`config.mk`:
```
export PLATFORM = asap7
export DESIGN_NAME = word_banner_flat
export DESIGN_NICKNAME = d
export VERILOG_FILES = /design/src/rtl/word_banner_pkg.sv /design/src/rtl/word_banner_if.sv /design/src/rtl/word_banner_frame_tick.sv /design/src/rtl/word_banner.sv /design/src/flat_wrapper.sv
export SDC_FILE = /design/constraint.sdc
export NUM_CORES = 1
export LEC_CHECK = 0
export ABC_AREA = 1
export ABC_CLOCK_PERIOD_IN_PS = 640
export BUFFER_PORTS_ARGS = -buffer_cell BUFx4_ASAP7_75t_R
export CAP_MARGIN = 20
export CORE_MARGIN = 1.5
export CORE_UTILIZATION = 45
export CORNER = TC
export DETAILED_ROUTE_END_ITERATION = 10
export GPL_TIMING_DRIVEN = 0
export HOLD_SLACK_MARGIN = 15.0
export PLACE_DENSITY = 0.73
export SYNTH_ARGS = -nofsm -noshare
export SYNTH_HDL_FRONTEND = slang
export SYNTH_HIERARCHICAL = 1
export SYNTH_MINIMUM_KEEP_SIZE = 0
export SYNTH_SLANG_ARGS = --single-unit
```
`constraint.sdc`:
```
# times in ps, capacitances in fF
create_clock -name Clk -period 640 [get_ports Clk]
set_input_delay 192 -clock Clk [delete_from_list [all_inputs] [get_ports Clk]]
set_output_delay 192 -clock Clk [all_outputs]
set_load 0.5 [all_outputs]
```
`src/rtl/word_banner_pkg.sv`:
```
// word_banner_pkg: shared types and the banner word table.
//   state_t    - banner controller states
//   word_id_t  - banner word selector (W_NONE is the blank/reserved word)
//   word_len   - characters in a word
//   word_char  - font code of character idx of a word (0 past the end)
package word_banner_pkg;

    typedef enum logic [1:0] {
        IDLE,
        REVEAL,
        HOLD,
        BLINK
    } state_t;

    typedef enum logic [1:0] {
        W_FIGHT,
        W_DEFEAT,
        W_VICTORY,
        W_NONE
    } word_id_t;

    localparam logic [9:0] CHAR_BANG = 10'h03F;
    localparam logic [9:0] CHAR_A    = 10'h00A;

    function automatic logic [3:0] word_len(word_id_t w);
        case (w)
            W_FIGHT:   return 4'd6;
            W_DEFEAT:  return 4'd7;
            W_VICTORY: return 4'd8;
            default:   return 4'd0;
        endcase
    endfunction

    // Words are kept as ASCII so the table reads like the text on screen.
    function automatic logic [7:0] word_ascii(word_id_t w, logic [3:0] idx);
        logic [7:0] c;
        c = 8'h00;
        case (w)
            W_FIGHT: begin
                case (idx)
                    4'd0: c = "F";
                    4'd1: c = "I";
                    4'd2: c = "G";
                    4'd3: c = "H";
                    4'd4: c = "T";
                    4'd5: c = "!";
                    default: c = 8'h00;
                endcase
            end
            W_DEFEAT: begin
                case (idx)
                    4'd0: c = "D";
                    4'd1: c = "E";
                    4'd2: c = "F";
                    4'd3: c = "E";
                    4'd4: c = "A";
                    4'd5: c = "T";
                    4'd6: c = "!";
                    default: c = 8'h00;
                endcase
            end
            W_VICTORY: begin
                case (idx)
                    4'd0: c = "V";
                    4'd1: c = "I";
                    4'd2: c = "C";
                    4'd3: c = "T";
                    4'd4: c = "O";
                    4'd5: c = "R";
                    4'd6: c = "Y";
                    4'd7: c = "!";
                    default: c = 8'h00;
                endcase
            end
            default: c = 8'h00;
        endcase
        return c;
    endfunction

    function automatic logic [9:0] word_char(word_id_t w, logic [3:0] idx);
        logic [7:0] c;
        c = word_ascii(w, idx);
        if (idx >= word_len(w)) begin
            return 10'h000;
        end
        if (c == "!") begin
            return CHAR_BANG;
        end
        return CHAR_A + {2'b00, c - 8'h41};
    endfunction

endpackage

```
`src/rtl/word_banner_if.sv`:
```
// word_banner_if: control and pixel bus between the game-state controller /
// font pipeline (master) and the banner (slave).
//   show, hide, word_sel   - banner control
//   DrawX, DrawY           - current pixel
//   start_x, start_y, n,
//   is_word                - font pipeline contract
//   busy, reveal_done      - status back to the controller
interface word_banner_if;
    logic       show;
    logic       hide;
    logic [1:0] word_sel;
    logic [9:0] DrawX;
    logic [9:0] DrawY;
    logic [9:0] start_x;
    logic [9:0] start_y;
    logic [9:0] n;
    logic       is_word;
    logic       busy;
    logic       reveal_done;

    modport master (
        output show, hide, word_sel, DrawX, DrawY,
        input  start_x, start_y, n, is_word, busy, reveal_done
    );

    modport slave (
        input  show, hide, word_sel, DrawX, DrawY,
        output start_x, start_y, n, is_word, busy, reveal_done
    );
endinterface

```
`src/rtl/word_banner_frame_tick.sv`:
```
// frame_tick_detect: turns the vertical-sync-rate frame_clk into a one-cycle
// tick in the Clk domain, asserted the cycle after a rising edge is seen.
//   Clk, Reset - system clock, async active-high reset
//   frame_clk  - frame-rate level signal
//   tick       - one-cycle pulse per frame_clk rising edge
module frame_tick_detect (
    input  logic Clk,
    input  logic Reset,
    input  logic frame_clk,
    output logic tick
);
    logic frame_q;

    always_ff @(posedge Clk or posedge Reset) begin
        if (Reset) begin
            frame_q <= 1'b0;
            tick    <= 1'b0;
        end else begin
            frame_q <= frame_clk;
            tick    <= frame_clk & ~frame_q;
        end
    end
endmodule

```
`src/rtl/word_banner.sv`:
```
// word_banner: typewriter-style banner overlay. Latches a word on show,
// reveals one character every REVEAL_FRAMES frame ticks, holds for
// HOLD_FRAMES ticks, then blinks with a BLINK_FRAMES half-period until hide.
//   Clk, Reset - system clock, async active-high reset
//   frame_clk  - frame-rate signal, rising edge = one frame tick
//   bus        - control, pixel position and font-pipeline outputs
//
// state  | meaning
// IDLE   | nothing shown
// REVEAL | characters appearing one by one
// HOLD   | whole word shown, waiting to start blinking
// BLINK  | whole word blinking
module word_banner
    import word_banner_pkg::*;
#(
    parameter int X_START       = 200,
    parameter int Y_START       = 400,
    parameter int CHAR_W        = 8,
    parameter int CHAR_H        = 16,
    parameter int MAX_LEN       = 8,
    parameter int REVEAL_FRAMES = 4,
    parameter int HOLD_FRAMES   = 60,
    parameter int BLINK_FRAMES  = 30
) (
    input  logic         Clk,
    input  logic         Reset,
    input  logic         frame_clk,
    word_banner_if.slave bus
);
    localparam int CNT_MAX = (REVEAL_FRAMES > HOLD_FRAMES)
        ? ((REVEAL_FRAMES > BLINK_FRAMES) ? REVEAL_FRAMES : BLINK_FRAMES)
        : ((HOLD_FRAMES > BLINK_FRAMES) ? HOLD_FRAMES : BLINK_FRAMES);
    localparam int CNT_W   = $clog2(CNT_MAX + 1);
    localparam int RW      = $clog2(MAX_LEN + 1);
    localparam int CHAR_SH = $clog2(CHAR_W);

    localparam logic [CNT_W-1:0] REVEAL_LAST = CNT_W'(REVEAL_FRAMES - 1);
    localparam logic [CNT_W-1:0] HOLD_LAST   =
        CNT_W'((HOLD_FRAMES > 0) ? HOLD_FRAMES - 1 : 0);
    localparam logic [CNT_W-1:0] BLINK_LAST  = CNT_W'(BLINK_FRAMES - 1);

    state_t           state_q,  state_d;
    word_id_t         word_q,   word_d;
    logic [RW-1:0]    reveal_q, reveal_d;
    logic [CNT_W-1:0] frame_cnt_q, frame_cnt_d;
    logic             blink_q,  blink_d;
    logic             reveal_done_c;
    logic             tick;
    logic [RW-1:0]    len_eff;
    logic [3:0]       len_raw;

    frame_tick_detect u_tick (
        .Clk       (Clk),
        .Reset     (Reset),
        .frame_clk (frame_clk),
        .tick      (tick)
    );

    // Clamp to MAX_LEN so the box never grows past its ceiling.
    always_comb begin
        len_raw = word_len(word_q);
        len_eff = (int'(len_raw) > MAX_LEN) ? RW'(MAX_LEN) : RW'(len_raw);
    end

    always_ff @(posedge Clk or posedge Reset) begin
        if (Reset) begin
            state_q     <= IDLE;
            word_q      <= W_NONE;
            reveal_q    <= '0;
            frame_cnt_q <= '0;
            blink_q     <= 1'b1;
        end else begin
            state_q     <= state_d;
            word_q      <= word_d;
            reveal_q    <= reveal_d;
            frame_cnt_q <= frame_cnt_d;
            blink_q     <= blink_d;
        end
    end

    // hide beats show; show beats any tick in the same cycle.
    always_comb begin
        state_d       = state_q;
        word_d        = word_q;
        reveal_d      = reveal_q;
        frame_cnt_d   = frame_cnt_q;
        blink_d       = blink_q;
        reveal_done_c = 1'b0;

        if (bus.hide) begin
            state_d     = IDLE;
            reveal_d    = '0;
            frame_cnt_d = '0;
            blink_d     = 1'b1;
        end else if (bus.show) begin
            word_d      = word_id_t'(bus.word_sel);
            frame_cnt_d = '0;
            blink_d     = 1'b1;
            if (word_len(word_id_t'(bus.word_sel)) == 4'd0) begin
                state_d  = IDLE;
                reveal_d = '0;
            end else begin
                state_d  = REVEAL;
                reveal_d = RW'(1);
            end
        end else begin
            case (state_q)
                REVEAL: begin
                    if (reveal_q >= len_eff) begin
                        reveal_done_c = 1'b1;
                        frame_cnt_d   = '0;
                        state_d       = HOLD;
                    end else if (tick) begin
                        if (frame_cnt_q == REVEAL_LAST) begin
                            reveal_d    = reveal_q + 1'b1;
                            frame_cnt_d = '0;
                        end else begin
                            frame_cnt_d = frame_cnt_q + 1'b1;
                        end
                    end
                end
                HOLD: begin
                    // The word turns dark on the same tick that ends HOLD.
                    if (HOLD_FRAMES != 0 && tick) begin
                        if (frame_cnt_q == HOLD_LAST) begin
                            state_d     = BLINK;
                            blink_d     = 1'b0;
                            frame_cnt_d = '0;
                        end else begin
                            frame_cnt_d = frame_cnt_q + 1'b1;
                        end
                    end
                end
                BLINK: begin
                    if (tick) begin
                        if (frame_cnt_q == BLINK_LAST) begin
                            blink_d     = ~blink_q;
                            frame_cnt_d = '0;
                        end else begin
                            frame_cnt_d = frame_cnt_q + 1'b1;
                        end
                    end
                end
                default: ;
            endcase
        end
    end

    logic [10:0] x_ext, y_ext, x_end;
    logic [9:0]  col;
    logic        in_x, in_y;

    // 11-bit box math keeps X_START + width from wrapping at 1024.
    always_comb begin
        x_ext = {1'b0, bus.DrawX};
        y_ext = {1'b0, bus.DrawY};
        x_end = 11'(X_START) + (11'(len_eff) << CHAR_SH);
        in_x  = (x_ext >= 11'(X_START)) && (x_ext < x_end);
        in_y  = (y_ext >= 11'(Y_START)) && (y_ext < 11'(Y_START + CHAR_H));
        col   = (bus.DrawX - 10'(X_START)) >> CHAR_SH;
    end

    assign bus.start_x     = 10'(X_START);
    assign bus.start_y     = 10'(Y_START);
    assign bus.n           = (col < 10'(len_eff)) ? word_char(word_q, col[3:0]) : 10'h000;
    assign bus.busy        = (state_q != IDLE);
    assign bus.is_word     = in_x && in_y && (col < 10'(reveal_q)) && blink_q
                             && (state_q != IDLE);
    assign bus.reveal_done = reveal_done_c;

endmodule

```
`src/flat_wrapper.sv`:
```
// flat-port wrapper written by rule: the top's interface ports become plain ports
module word_banner_flat import word_banner_pkg::*;
#(
    parameter int X_START       = 200,
    parameter int Y_START       = 400,
    parameter int CHAR_W        = 8,
    parameter int CHAR_H        = 16,
    parameter int MAX_LEN       = 8,
    parameter int REVEAL_FRAMES = 4,
    parameter int HOLD_FRAMES   = 60,
    parameter int BLINK_FRAMES  = 30
)
  (Clk, Reset, frame_clk, bus_show, bus_hide, bus_word_sel, bus_DrawX, bus_DrawY, bus_start_x, bus_start_y, bus_n, bus_is_word, bus_busy, bus_reveal_done);
  word_banner_if bus_i ();
  input  logic Clk;
  input  logic Reset;
  input  logic frame_clk;
  input wire logic [$bits(bus_i.show)-1:0] bus_show;
  input wire logic [$bits(bus_i.hide)-1:0] bus_hide;
  input wire logic [$bits(bus_i.word_sel)-1:0] bus_word_sel;
  input wire logic [$bits(bus_i.DrawX)-1:0] bus_DrawX;
  input wire logic [$bits(bus_i.DrawY)-1:0] bus_DrawY;
  output wire logic [$bits(bus_i.start_x)-1:0] bus_start_x;
  output wire logic [$bits(bus_i.start_y)-1:0] bus_start_y;
  output wire logic [$bits(bus_i.n)-1:0] bus_n;
  output wire logic [$bits(bus_i.is_word)-1:0] bus_is_word;
  output wire logic [$bits(bus_i.busy)-1:0] bus_busy;
  output wire logic [$bits(bus_i.reveal_done)-1:0] bus_reveal_done;
  assign bus_i.show = bus_show;
  assign bus_i.hide = bus_hide;
  assign bus_i.word_sel = bus_word_sel;
  assign bus_i.DrawX = bus_DrawX;
  assign bus_i.DrawY = bus_DrawY;
  assign bus_start_x = bus_i.start_x;
  assign bus_start_y = bus_i.start_y;
  assign bus_n = bus_i.n;
  assign bus_is_word = bus_i.is_word;
  assign bus_busy = bus_i.busy;
  assign bus_reveal_done = bus_i.reveal_done;
  word_banner #(.X_START(X_START), .Y_START(Y_START), .CHAR_W(CHAR_W), .CHAR_H(CHAR_H), .MAX_LEN(MAX_LEN), .REVEAL_FRAMES(REVEAL_FRAMES), .HOLD_FRAMES(HOLD_FRAMES), .BLINK_FRAMES(BLINK_FRAMES)) u_core (.Clk(Clk), .Reset(Reset), .frame_clk(frame_clk), .bus(bus_i));
endmodule
```
## After elaboration in Yosys (flattened, before gate mapping)

Memories as Yosys holds them, arrays and structs flattened.
Index checks and enable logic that the tools add are counted.

- Register bits: 17
- Memory bits (read-only): 56
- Output and inout port bits: 33
- Word-level logic and storage cells: 126
- Memories: 1

- Add/sub/neg operators: 6
- Magnitude comparators: 9
- Equal/unequal tests: 24
- Mux-type cells: 52
- Bitwise operators: 4
- Reduce and logical (&&, ||, !) cells: 23

Memory list:

| memory | words | width | rd ports | clocked after memory_dff | write ports | line | text |
|---|---|---|---|---|---|---|---|
| (no name shown) | 8 | 7 | 1 | 0 | 0 | word_banner_pkg.sv:63 | `case (idx)` |

Operators by type and width:

| operator | count |
|---|---|
| $pmux W7 S6 | 2 |
| $mux W6 | 9 |
| $mux W10 | 5 |
| $mux W4 | 9 |
| $pmux W4 S3 | 2 |
| $pmux W8 S3 | 1 |
| $pmux W6 S3 | 1 |
| $mux W1 | 15 |
| $lt A7 B4 Y1 | 2 |
| $eq A4 B3 Y1 const B | 3 |
| $ne A4 B3 Y1 const B | 3 |
| $reduce_and A4 Y1 | 3 |
| $lt A10 B11 Y1 | 1 |
| $ge A10 B8 Y1 const B | 1 |
| $ge A10 B9 Y1 const B | 1 |
| $lt A10 B9 Y1 const B | 1 |
| $mux W2 | 5 |
| $sub A10 B8 Y10 const B | 1 |
| $add A4 B8 Y9 const A | 1 |
| $add A8 B7 Y9 const A | 1 |
| $reduce_bool A3 Y1 | 3 |
| $eq A2 B2 Y1 const B | 4 |
| $eq A4 B2 Y1 const B | 2 |
| $eq A8 B6 Y1 const B | 1 |
| other kinds (27) | 41 |

## Longest topological paths before layout

- Depth in word-level cells: 11
- Depth in mapped cells: 14
- Depth with buffers taken out: 13

## Hierarchy

Netlist, hierarchy kept.

Modules (own cells, without submodules):

| module | times used | cells each | area an instance (µm²) | seq. area each (µm²) |
|---|---|---|---|---|
| word_banner | 1 | 278 | 29.131 | 5.686 |
| frame_tick_detect | 1 | 6 | 1.035 | 0.758 |

## Worst setup path after synthesis

No wires, ideal clock.

- Kind: input to output
- Start: input port bus_DrawX[4]
- End: output port bus_n[4]
- Arrival time: 400.4 ps
- Data required time: 448.0 ps
- Setup slack: 47.6 ps
- Stages on the path: 12
- Cell sequence: BUFx4f INVx2 NAND2x1 NAND2x1 OA21x2 AO21x1 NOR2x2 INVx2 OAI21x1 INVx1 AOI21x1 AOI21x1

- Longest elaborated chain between the ends: 11

Ends and longest elaborated chain:

| element | line | text |
|---|---|---|
| start, declared | flat_wrapper.sv:21 | `input wire logic [$bits(bus_i.DrawX)-1:0] bus_DrawX;` |
| $sub A10 B8 Y10 * | word_banner.sv:160 | `col = (bus.DrawX - 10'(X_START)) >> CHAR_SH;` |
| branches (longest 9 deep; another with $add A4 B8 Y9) | -- |  |
| $mux W10 * | word_banner.sv:165 | `assign bus.n = (col < 10'(len_eff)) ? word_char(word_q, col[3:0]) : 10'h000;` |
| end, declared | flat_wrapper.sv:25 | `output wire logic [$bits(bus_i.n)-1:0] bus_n;` |

Mark *: on every way between the ends. The select of a mux whose other input is x is not followed.

## Final worst setup path

- Start: input port bus_DrawX[5]
- End: output port bus_n[4]

Same word-level chain as after synthesis.

==> key figures <==
Logic synthesis
  • Syn Inst Count: 284
  • Top cells by area, synth: DFFASRHQNx1 (21%), NOR2x1 (7.0%), INVx1 (6.8%)
  • Cell with the most instances after synthesis: INVx1
  • Main combinational cell family by area after synthesis: simple AND/OR/NAND/NOR gates
  • Xor/xnor share of the synthesized area: 0.0213
  • Top cells by count, synth: INVx1 (47), BUFx2 (28), NOR2x1 (24)
  • Yosys cell types: 34
  • Post-synthesis compound-gate area fraction: 0.224
  • Simple-gate share of the synthesized area: 0.362
  • Register area share after synthesis: 0.214
  • Fraction of registers with async set/reset: 1.00
  • Top FF cell, synth: DFFASRHQNx1
  • Synth area leader: DFFASRHQNx1
  • Synthesized area per cell: 0.106 sq um
  • Total number of yosys warnings: 34
  • Flops & latches, synth: 17
  • Share of the synthesized area in the top cell type: 0.214
  • Synth Cell Area: just over 30 sq um
  • Synthesized-area fraction occupied by adder cells: 0.00435

Global route
  • Gr ovfl total: 0
  • Number of global-route vias before repair: 2,224
  • Largest net degree at the start of global routing: 16
  • GRT Overall Usage: 0.0566
  • First-pass GRT wire length: about 960 um

Clocking
  • CTS tree: built
  • Max Buffers Root-to-Sink: 2
  • CTS Root Cell: BUFx2
  • CTS clk-pin slew, worst paths: ~28 ps
  • H-tree depth: 1
  • Clk Latency, worst-skew pair: around 45 ps
  • Cts-stage hold buffer count: 0
  • Number of buffers created by CTS: 3
  • CTS Sinks: 17

Setup path
  • Reg2Reg Depth: 6
  • Worst EP arrival: 437 ps
  • Crit. End Element: output pin
  • CP startpoint kind: primary input
  • Critical Path RT: roughly 450 ps
  • Setup CP Type: in -> out
  • Max FO, Critical Path: 10

Placed design
  • IO Port Bufs: 25
  • DP HPWL: 493 um
  • Placer Congestion: 0.535
  • Post-placement cell area: 36.1 sq um

Finish
  • Area grow syn2layout: 22.2%
  • Share of layout cells above drive strength 1: 0.339
  • Final Util: 0.578
  • Design area: 36.9 sq um
  • Fill cell count: around 420
  • Diode count: 0
  • Layout Nets: 382

Drt
  • Via count: 2,366
  • Total wire length: 582 um
  • Remaining DRCs: 0
  • Avg Vias per Cell: 5.74
  • Detailed router's first-iteration violation count: 31
  • ANT nets after route: 0
  • DR pass1 iterations: 2
  • Wire length per cell: approximately 1.4 um

STA
  • Fmax: 1.59 GHz
  • Worst relative slew slack: 0.550
  • Final hold vios: 0
  • Fin. max-slew vios: 0
  • Period utilization: 0.984
  • Tightest Pin Transition: about 140 ps
  • Minimum clock period: between 600 and 700 ps
  • Final Setup Violations: 0
  • RSZ-0062 raised after global routing: no
  • Clock Skew: 4.72 ps

Floorplan
  • I/O pin count: 60
  • Die span in x: 11.2 um
  • Die area: roughly 130 sq um
  • Row count: 29
  • Starting Density: 0.472
  • Core Region: 63.8 sq um
  • Die height: 11.2 um

Worst hold path
  • Hold path depth: 1
  • HP Class: reg -> reg

Run status
  • Status: complete, no violations

Job
  • Max cap viols: 0

Pwr
  • LEAKAGE: 30.4 nW
  • Peak VDD IR: ~0.85 mV
  • PwrDens: 2400 nW/um^2
-- area by class of cell --
cell class | instances | area [sq um] | area share
tap | 58 | 1.69 | 0.0459
clock buffer | 4 | 0.292 | 0.00791
sequential | 17 | 6.44 | 0.175
multi-input combinational | 179 | 18.6 | 0.504
inverter | 53 | 2.54 | 0.0688
timing repair buffer | 28 | 2.89 | 0.0783
buffer | 32 | 2.65 | 0.0720
tie | 41 | 1.79 | 0.0486
-- placed cells by master (no fill, tap or decap), types with 5 or more instances in the layout --
master       Yosys  layout
AND2x2          16      16
AND3x1          16      15
AND4x1           6       6
AO21x1          22      21
AOI21x1         12      12
BUFx2           28      32
BUFx4            0      24
DFFASRHQNx1     17      17
INVx1           47      47
NAND2x1         15      14
NAND2x2          4       5
NOR2x1          24      23
NOR3x1           5       5
OA21x2          13      13
OAI21x1         10      10
OR3x1           12      12
TIEHIx1          2      23
TIELOx1          1      18
-- worst max-delay path, stage by stage --
cell,delay [ps]
BUFx4f,17
INVx5,10
BUFx4f,25
AND2x2,25
OR3x1,32
NAND2x1,13
AND3x1,25
AND3x2,36
INVx1,19
AOI21x1,15
BUFx4,25
-- worst paths after layout --
| check | start | slack [ps] | to |
|---|---|---|---|
| worst min register to register | u_core/u_tick/frame_q | 65 | u_core/u_tick/tick |
| max in group asynchronous | Reset | 389 | u_core/word_q[0] |
| worst max register to register | u_core/word_q[1] | 316 | u_core/frame_cnt_q[5] |
| min in group asynchronous | Reset | 150 | u_core/u_tick/frame_q |
| worst max-delay path | bus_DrawX[5] | 11 | bus_n[4] |
| worst min-delay path | u_core/u_tick/frame_q | 65 | u_core/u_tick/tick |
-- state kept, by name (all words and copies together) (netlist names) --
| register | count |
|---|---|
| u_core/word_q | 2 |
| u_core/reveal_q | 4 |
| u_core/blink_q | 1 |
| u_core/frame_cnt_q | 6 |
| u_core/state_q | 2 |
| u_core/u_tick/tick | 1 |
| u_core/u_tick/frame_q | 1 |
-- per-stage QoR --
step	total power, mW	worst slack, ps	instances	hold WS [ps]	TNS (ps)
after floorplan	0.0639	47.6	322	64.1	0
after global placement	0.0710	-7.09	405	65.2	-12.4
after detailed placement	0.0714	-9.42	405	66.9	-16.4
after CTS	0.0874	0.828	410	65.1	0
after global routing	0.0924	1.63	412	66.7	0
final	0.0884	10.5	412	64.6	0
-- logic make-up (layout without fill, tap and decap cells) --
kind of cell	after synthesis	count (layout)
and+or+nand+nor	110	110
xor gates and xnor gates	4	4
AOI/OAI and AO/OA	64	64
adders and majority gates	1	1
other	3	41
buffers and inverters	85	117
DFF	17	17
-- routing by layer --
| metal | routed length (um) | part of all wire | GRT usage | vias to the layer above |
|---|---|---|---|---|
| M7 | 0 | 0 | 0 | - |
| M6 | 0 | 0 | 0 | 0 |
| M5 | 14 | 0.024 | 0.0113 | 0 |
| M4 | 48 | 0.082 | 0.0207 | 21 |
| M3 | 281 | 0.48 | 0.115 | 92 |
| M2 | 238 | 0.41 | 0.126 | 1255 |
| M1 | - | - | - | 998 |
-- power breakdown --
part	switching, mW	internal (mW)
sequential	0.00237	0.0233
combinational	0.0259	0.0207
clock	0.00959	0.00638
total	0.0379	0.0504
-- timing repair --
action / 4_1_cts / 5_1_grt
endpoints found under the setup margin: 4 / 3
pin swaps: 1 / 12
setup buffers: 1 / 2
gates resized for setup: 1 / 6
Power figures use the tool's default switching activity.
